==> src/rtl/highpass_biquad_scheduler_pkg.sv <==
// Purpose: shared constants, state encoding and Q30 coefficient table for the stereo high-pass scheduler.
// Latency: n/a (declarations only).
// Backpressure: n/a.
package highpass_biquad_scheduler_pkg;

    localparam int NUM_TAPS    = 5;
    localparam int NUM_FILTERS = 5;

    // Output clip limits for the 16-bit sample path.
    localparam int CLIP_MAX = 32767;
    localparam int CLIP_MIN = -32768;

    typedef enum logic [1:0] {
        ST_IDLE,
        ST_MAC,
        ST_WB,
        ST_DONE
    } state_t;

    // Rows: allpass, 100 Hz, 250 Hz, 500 Hz, 1 kHz. Columns: b0, b1, b2, a1, a2.
    // Values are pre-scaled by 2**30; a1/a2 carry the feedback sign so every tap adds.
    localparam int COEF_TABLE [NUM_FILTERS][NUM_TAPS] = '{
        '{ 1073741824,           0,          0,          0,           0 },
        '{ 1063911424, -2127822848, 1063911424, 2127298560, -1054081024 },
        '{ 1049100288, -2098200576, 1049100288, 2097807360, -1024065536 },
        '{ 1025769472, -2051538944, 1025769472, 2048917504,  -975503360 },
        '{  981467136, -1962934272,  981467136, 1946157056,  -889192448 }
    };

endpackage

==> src/rtl/highpass_biquad_scheduler_if.sv <==
// Purpose: sample-strobe in / stereo result out bundle between codec side and the high-pass scheduler.
// Latency: n/a (wires only).
// Backpressure: none; overrun reports strobes that arrive while the scheduler is busy.
interface highpass_biquad_scheduler_if;

    logic               sample_valid;
    logic [2:0]         filter;
    logic signed [15:0] in_l;
    logic signed [15:0] in_r;
    logic signed [15:0] out_l;
    logic signed [15:0] out_r;
    logic               out_valid;
    logic               busy;
    logic               overrun;

    modport master (
        output sample_valid, filter, in_l, in_r,
        input  out_l, out_r, out_valid, busy, overrun
    );

    modport slave (
        input  sample_valid, filter, in_l, in_r,
        output out_l, out_r, out_valid, busy, overrun
    );

endinterface

==> src/rtl/highpass_biquad_scheduler_coeff_rom.sv <==
// Purpose: constant coefficient lookup by (filter, tap); unknown filters fall back to allpass.
// Latency: combinational.
// Backpressure: none.
module hp_coeff_rom
    import highpass_biquad_scheduler_pkg::*;
#(
    parameter int CW = 32
) (
    input  logic [2:0]           filter,
    input  logic [2:0]           tap,
    output logic signed [CW-1:0] coef
);

    // Table lookup; taps past the last one read as zero.
    always_comb begin
        coef = '0;
        if (int'(tap) < NUM_TAPS) begin
            if (int'(filter) < NUM_FILTERS) begin
                coef = CW'(COEF_TABLE[filter][tap]);
            end else begin
                coef = CW'(COEF_TABLE[0][tap]);
            end
        end
    end

endmodule

==> src/rtl/highpass_biquad_scheduler.sv <==
// Purpose: stereo biquad high-pass sharing one MAC across 5 taps x 2 channels.
// Latency: out_valid 13 cycles after the accepted sample_valid; next sample accepted from the DONE cycle on.
// Backpressure: none; strobes during MAC/WB are dropped and flagged on overrun in the same cycle.
module highpass_biquad_scheduler
    import highpass_biquad_scheduler_pkg::*;
#(
    parameter int SHIFT = 30,
    parameter int CW    = 32,
    parameter int DW    = 32,
    parameter int AW    = 40
) (
    input  logic                        clk_48,
    input  logic                        reset_n,
    highpass_biquad_scheduler_if.slave  bus
);

    localparam logic signed [AW-1:0] ACC_MAX = AW'({1'b0, {(DW-1){1'b1}}});
    localparam logic signed [AW-1:0] ACC_MIN = ~ACC_MAX;

    state_t                state;
    logic                  ch;
    logic [2:0]            tap;
    logic [2:0]            filt_lat;
    logic [2:0]            filt_in;
    logic signed [15:0]    x0_l;
    logic signed [15:0]    x0_r;
    logic signed [DW-1:0]  x1_h [2];
    logic signed [DW-1:0]  x2_h [2];
    logic signed [DW-1:0]  y1_h [2];
    logic signed [DW-1:0]  y2_h [2];
    logic signed [AW-1:0]  acc;
    logic signed [AW-1:0]  acc_base;
    logic signed [AW-1:0]  prod_sh;
    logic signed [CW-1:0]  coef;
    logic signed [DW-1:0]  operand;
    logic signed [CW+DW-1:0] prod_full;
    logic signed [DW-1:0]  y_sat;
    logic signed [15:0]    y_clip;

    hp_coeff_rom #(.CW(CW)) u_rom (
        .filter (filt_lat),
        .tap    (tap),
        .coef   (coef)
    );

    // Out-of-range selects behave as allpass.
    assign filt_in = (bus.filter > 3'd4) ? 3'd0 : bus.filter;

    // Strobes that land mid-sample are reported immediately and otherwise dropped.
    assign bus.overrun = bus.sample_valid && ((state == ST_MAC) || (state == ST_WB));

    // Pick the history/input word that pairs with the current tap.
    always_comb begin
        operand = '0;
        case (tap)
            3'd0:    operand = DW'(ch ? x0_r : x0_l);
            3'd1:    operand = x1_h[ch];
            3'd2:    operand = x2_h[ch];
            3'd3:    operand = y1_h[ch];
            3'd4:    operand = y2_h[ch];
            default: operand = '0;
        endcase
    end

    // Full-width product, floor-shifted back to integer scale; tap 0 restarts the sum.
    assign prod_full = (CW+DW)'(coef) * (CW+DW)'(operand);
    assign prod_sh   = AW'(prod_full >>> SHIFT);
    assign acc_base  = (tap == 3'd0) ? '0 : acc;

    // Saturate the sum to history width, then clip to the 16-bit output range.
    always_comb begin
        y_sat = acc[DW-1:0];
        if (acc > ACC_MAX) begin
            y_sat = ACC_MAX[DW-1:0];
        end else if (acc < ACC_MIN) begin
            y_sat = ACC_MIN[DW-1:0];
        end
        y_clip = y_sat[15:0];
        if (y_sat > DW'(CLIP_MAX)) begin
            y_clip = 16'(CLIP_MAX);
        end else if (y_sat < DW'(CLIP_MIN)) begin
            y_clip = 16'(CLIP_MIN);
        end
    end

    // Sequencer: accept, MAC L, write back L, MAC R, write back R, publish.
    always_ff @(posedge clk_48 or negedge reset_n) begin
        if (!reset_n) begin
            state         <= ST_IDLE;
            ch            <= 1'b0;
            tap           <= '0;
            filt_lat      <= '0;
            x0_l          <= '0;
            x0_r          <= '0;
            acc           <= '0;
            bus.out_l     <= '0;
            bus.out_r     <= '0;
            bus.out_valid <= 1'b0;
            bus.busy      <= 1'b0;
            for (int i = 0; i < 2; i++) begin
                x1_h[i] <= '0;
                x2_h[i] <= '0;
                y1_h[i] <= '0;
                y2_h[i] <= '0;
            end
        end else begin
            bus.out_valid <= 1'b0;
            case (state)
                ST_IDLE, ST_DONE: begin
                    if (bus.sample_valid) begin
                        x0_l     <= bus.in_l;
                        x0_r     <= bus.in_r;
                        filt_lat <= filt_in;
                        ch       <= 1'b0;
                        tap      <= '0;
                        bus.busy <= 1'b1;
                        state    <= ST_MAC;
                        // A new corner must not see state built up by the old one.
                        if (filt_in != filt_lat) begin
                            for (int i = 0; i < 2; i++) begin
                                x1_h[i] <= '0;
                                x2_h[i] <= '0;
                                y1_h[i] <= '0;
                                y2_h[i] <= '0;
                            end
                        end
                    end else begin
                        state <= ST_IDLE;
                    end
                end
                ST_MAC: begin
                    acc <= acc_base + prod_sh;
                    if (tap == 3'(NUM_TAPS - 1)) begin
                        state <= ST_WB;
                    end else begin
                        tap <= tap + 3'd1;
                    end
                end
                ST_WB: begin
                    x2_h[ch] <= x1_h[ch];
                    x1_h[ch] <= operand_x0(ch);
                    y2_h[ch] <= y1_h[ch];
                    y1_h[ch] <= y_sat;
                    if (!ch) begin
                        bus.out_l <= y_clip;
                        ch        <= 1'b1;
                        tap       <= '0;
                        state     <= ST_MAC;
                    end else begin
                        bus.out_r     <= y_clip;
                        bus.out_valid <= 1'b1;
                        bus.busy      <= 1'b0;
                        state         <= ST_DONE;
                    end
                end
                default: state <= ST_IDLE;
            endcase
        end
    end

    // Latched input sample of the given channel, widened to history width.
    function automatic logic signed [DW-1:0] operand_x0(input logic sel_r);
        return DW'(sel_r ? x0_r : x0_l);
    endfunction

endmodule

==> src/flat_wrapper.sv <==
// flat-port wrapper written by rule: the top's interface ports become plain ports
module highpass_biquad_scheduler_flat import highpass_biquad_scheduler_pkg::*;
#(
    parameter int SHIFT = 30,
    parameter int CW    = 32,
    parameter int DW    = 32,
    parameter int AW    = 40
)
  (clk_48, reset_n, bus_sample_valid, bus_filter, bus_in_l, bus_in_r, bus_out_l, bus_out_r, bus_out_valid, bus_busy, bus_overrun);
  highpass_biquad_scheduler_if bus_i ();
  input  logic clk_48;
  input  logic reset_n;
  input wire logic [$bits(bus_i.sample_valid)-1:0] bus_sample_valid;
  input wire logic [$bits(bus_i.filter)-1:0] bus_filter;
  input wire logic [$bits(bus_i.in_l)-1:0] bus_in_l;
  input wire logic [$bits(bus_i.in_r)-1:0] bus_in_r;
  output wire logic [$bits(bus_i.out_l)-1:0] bus_out_l;
  output wire logic [$bits(bus_i.out_r)-1:0] bus_out_r;
  output wire logic [$bits(bus_i.out_valid)-1:0] bus_out_valid;
  output wire logic [$bits(bus_i.busy)-1:0] bus_busy;
  output wire logic [$bits(bus_i.overrun)-1:0] bus_overrun;
  assign bus_i.sample_valid = bus_sample_valid;
  assign bus_i.filter = bus_filter;
  assign bus_i.in_l = bus_in_l;
  assign bus_i.in_r = bus_in_r;
  assign bus_out_l = bus_i.out_l;
  assign bus_out_r = bus_i.out_r;
  assign bus_out_valid = bus_i.out_valid;
  assign bus_busy = bus_i.busy;
  assign bus_overrun = bus_i.overrun;
  highpass_biquad_scheduler #(.SHIFT(SHIFT), .CW(CW), .DW(DW), .AW(AW)) u_core (.clk_48(clk_48), .reset_n(reset_n), .bus(bus_i));
endmodule
==> config.mk <==
export PLATFORM = ihp-sg13g2
export DESIGN_NAME = highpass_biquad_scheduler_flat
export DESIGN_NICKNAME = d
export VERILOG_FILES = /design/src/rtl/highpass_biquad_scheduler_pkg.sv /design/src/rtl/highpass_biquad_scheduler_if.sv /design/src/rtl/highpass_biquad_scheduler_coeff_rom.sv /design/src/rtl/highpass_biquad_scheduler.sv /design/src/flat_wrapper.sv
export SDC_FILE = /design/constraint.sdc
export NUM_CORES = 2
export LEC_CHECK = 0
export BUFFER_PORTS_ARGS = -buffer_cell sg13g2_buf_2
export CORE_ASPECT_RATIO = 1.2
export CORE_MARGIN = 17
export CORE_UTILIZATION = 40
export DETAILED_ROUTE_END_ITERATION = 7
export PLACE_DENSITY_LB_ADDON = 0.1
export SLEW_MARGIN = 20
export SYNTH_ARGS = -nofsm -noshare
export SYNTH_HDL_FRONTEND = slang
export SYNTH_SLANG_ARGS = --single-unit
==> constraint.sdc <==
create_clock -name clk_48 -period 8.5 [get_ports clk_48]
set_input_delay 1.7 -clock clk_48 [delete_from_list [all_inputs] [get_ports clk_48]]
set_output_delay 1.7 -clock clk_48 [all_outputs]
set_load 0.01 [all_outputs]
==> results.md <==
- Root Buffer Master: buf_16
- Metal4 wire length: 26.5 mm
- Final setup skew: 0.0211 ns
- Slew headroom: 0.788
- Post-synthesis cell count: 8,724
- Number of global-route vias before repair: a little under 60,000
- Routed vias: 63,100
- # rows: 146
- Io pins: 73
- Crit-path max cell delay: about 0.33 ns
- Input/output buffers: slightly above 70
- Synth Cell Area: 103,000 µm²
- Die W: 497 µm
- Pre-CTS WS: -0.376 ns
- Largest net degree at the start of global routing: 9
- Drt pass-1 iters: 5
- Ys Warns: 1
- WP buf/inv: 15
- Average wire per standard cell: between 30 and 40 µm
- Share of cells above drive strength 1: 0.0854
- GP Congestion: 0.558
- Fillcell total: approximately 17,000
- R2r startpoint: u_core.filt_lat[2]$_DFFE_PN0P_
- Worst hold-check path type: reg -> reg
- Antenna cells: 0
- Count leader, synth: nand2_1
- Max-fanout violation count: 0
- F_max: between 100 and 150 MHz
- Initial antenna violation count: 5
- Via density: about 7
- Post-route ant nets: 0
- Area of the multi-input gates: about 70,000 µm²
- Largest cells by area after synthesis: dfrbpq_1 (15%), xnor2_1 (11%), o21ai_1 (7.3%)
- DIE AREA: just under 300,000 µm²
- R2r setup slk: 0.47 ns
- N_taps: 0
- Post-synthesis sequential area ratio: 0.146
- Slew @ Worst Pin: 0.531 ns
- Hold_ws: 0.300 ns
- Yosys cell types: 42
- Placed instance count: 8,500
- Max Cap Viol: 0
- CTS H-tree lvls: 3
- Slowest CP cell: and2_1
- Crit path to: u_core.acc[36]$_DFFE_PN0P_
- Period utilisation layout: 0.945
- DRC viols: 0
- CTS Buffer Depth: 3
- Fin. max-slew vios: 0
- Final HPWL from detailed placement: 262 mm
- Share of Yosys cell area claimed by the top area cell type: 0.146
- Worst-Skew Late Latency: 0.28 ns
- Worst EP arrival: ~8.2 ns
- Startpoint Class: flip-flop
- Reg2Reg Depth: 53
- Synth-to-Final Area Change: 1.92%
- Final Non-Filler Cells: 9,048
- Hold Fails Final Rpt: 0
- Top delay family on crit path: XOR/XNOR gates
- CP required: approximately 8.7 ns
- Critical path depth: between 50 and 60
- Total CTS buffers: 48
- CP Capture Type: flip-flop
- Syn nets: 8,762
- Run status: finished clean
- Synthesized area per cell: 11.8 µm²
- Setup WS post-layout: 0.468 ns
- First DRT Iteration DRCs: 5,419
- Fin util: 0.411
- Storage element area: 15,000 µm²
- CTS tree: built
- Clock-pin slew on the worst setup and hold paths: 0.03 ns
- Reg2reg end: u_core.acc[36]$_DFFE_PN0P_
- All-Layer GR Usage: 0.130
- Metal3 WL: 137 mm
- Post-synth top area cell: dfrbpq_1
- Ys flop type: dfrbpq_1
- DRT Metal2 WL: 147 mm
- Final nets: a little over 9,000
- CP Max Fanout: 8
- Final WL: 312 mm
- Die height: ~600 µm
- Post-route minimum period: ~8 ns
- Gr ovfl total: 0
- Global-route wire length before repair: roughly 440 mm
- Num Clock Sinks: 307
- Final setup fails: 0
- Critical Path Start: u_core.filt_lat[2]$_DFFE_PN0P_
- Kind of critical path: reg -> reg
- Commonest cells post-synth: nand2_1 (851), o21ai_1 (834), xnor2_1 (770)
- Initial Util: 0.403
- Core Box Area: 255,000 µm²
- CP dominant cell by count: xnor2_1
- Flops & latches, synth: 307
[routing by layer]
layer	share of wire	track usage
Metal5	0.0030	0.000901
Metal4	0.085	0.0124
Metal3	0.44	0.208
Metal2	0.47	0.309
[worst min-delay path by stage]
stage                                      from                           to  slack [ns]  cells after the start
floorplan           u_core.y1_h[15]$_DFFE_PN0P_  u_core.y1_h[15]$_DFFE_PN0P_        0.27                      2
global placement    u_core.y2_h[17]$_DFFE_PN0P_  u_core.y2_h[17]$_DFFE_PN0P_        0.29                      2
detailed placement  u_core.y2_h[19]$_DFFE_PN0P_  u_core.y2_h[19]$_DFFE_PN0P_        0.29                      2
CTS                 u_core.y2_h[19]$_DFFE_PN0P_  u_core.y2_h[19]$_DFFE_PN0P_        0.30                      2
global route        u_core.y1_h[49]$_DFFE_PN0P_  u_core.y2_h[49]$_DFFE_PN0P_        0.27                      2
finish              u_core.x2_h[14]$_DFFE_PN0P_  u_core.x2_h[14]$_DFFE_PN0P_        0.30                      2
[registers in the layout, summed over array words and instances (netlist names)]
signal / cells
u_core.x0_r: 16
u_core.filt_lat: 3
u_core.x0_l: 16
u_core.x1_h: 32
u_core.x2_h: 32
u_core.state: 2
u_core.y2_h: 64
u_core.acc: 40
u_core.bus.busy: 1
u_core.ch: 1
u_core.tap: 3
u_core.y1_h: 64
u_core.bus.out_r: 16
u_core.bus.out_valid: 1
u_core.bus.out_l: 16
[placed cells by master (no fill, tap or decap), types with 241 or more instances in the layout]
cell	netlist	routed
a21o_1	262	249
a21oi_1	593	559
a221oi_1	252	252
a22oi_1	363	363
and2_1	247	241
buf_1	722	1189
buf_2	329	355
dfrbpq_1	307	303
inv_1	284	283
nand2_1	851	826
nand3_1	344	344
nor2_1	598	582
o21ai_1	834	834
xnor2_1	770	770
xor2_1	273	273
[metrics by stage]
stage / TNS [ns] / instance area, µm²
2_1_floorplan: 0 / 103000
3_3_place_gp: -2.16 / 97300
3_5_place_dp: -2.94 / 97300
4_1_cts: 0 / 100000
5_1_grt: -0.180 / 105000
6_report: 0 / 105000
[cell type report]
class                   instances  area share
repair buffers               1663       0.134
clock buffers                  50      0.0216
flip-flops and latches        307       0.143
inverters                     290      0.0152
multi-input cells            6738       0.686
[kinds of logic after synthesis]
kind of cell,after synthesis,synth area share
AO/OA/AOI/OAI,2341,0.237
XOR/XNOR,1043,0.147
buffers and inverters,1679,0.161
flip-flops,307,0.146
multiplexers,219,0.0388
AND/OR/NAND/NOR,3135,0.270
[repair_timing]
item,CTS,global route
gates resized for setup,19,289
endpoints found under the setup margin,10,14
hold buffers,0,0
setup buffers,88,411
pin swaps,48,322
[tightest hold or removal path, cell delays in order, from the launching register on]
cell and delay [ns]:
dfrbpq_1 0.17, a22oi_1 0.06, inv_1 0.03
Power is not shown: default switching activity piles up to over one toggle a cycle in this logic, so the estimate is an artifact.
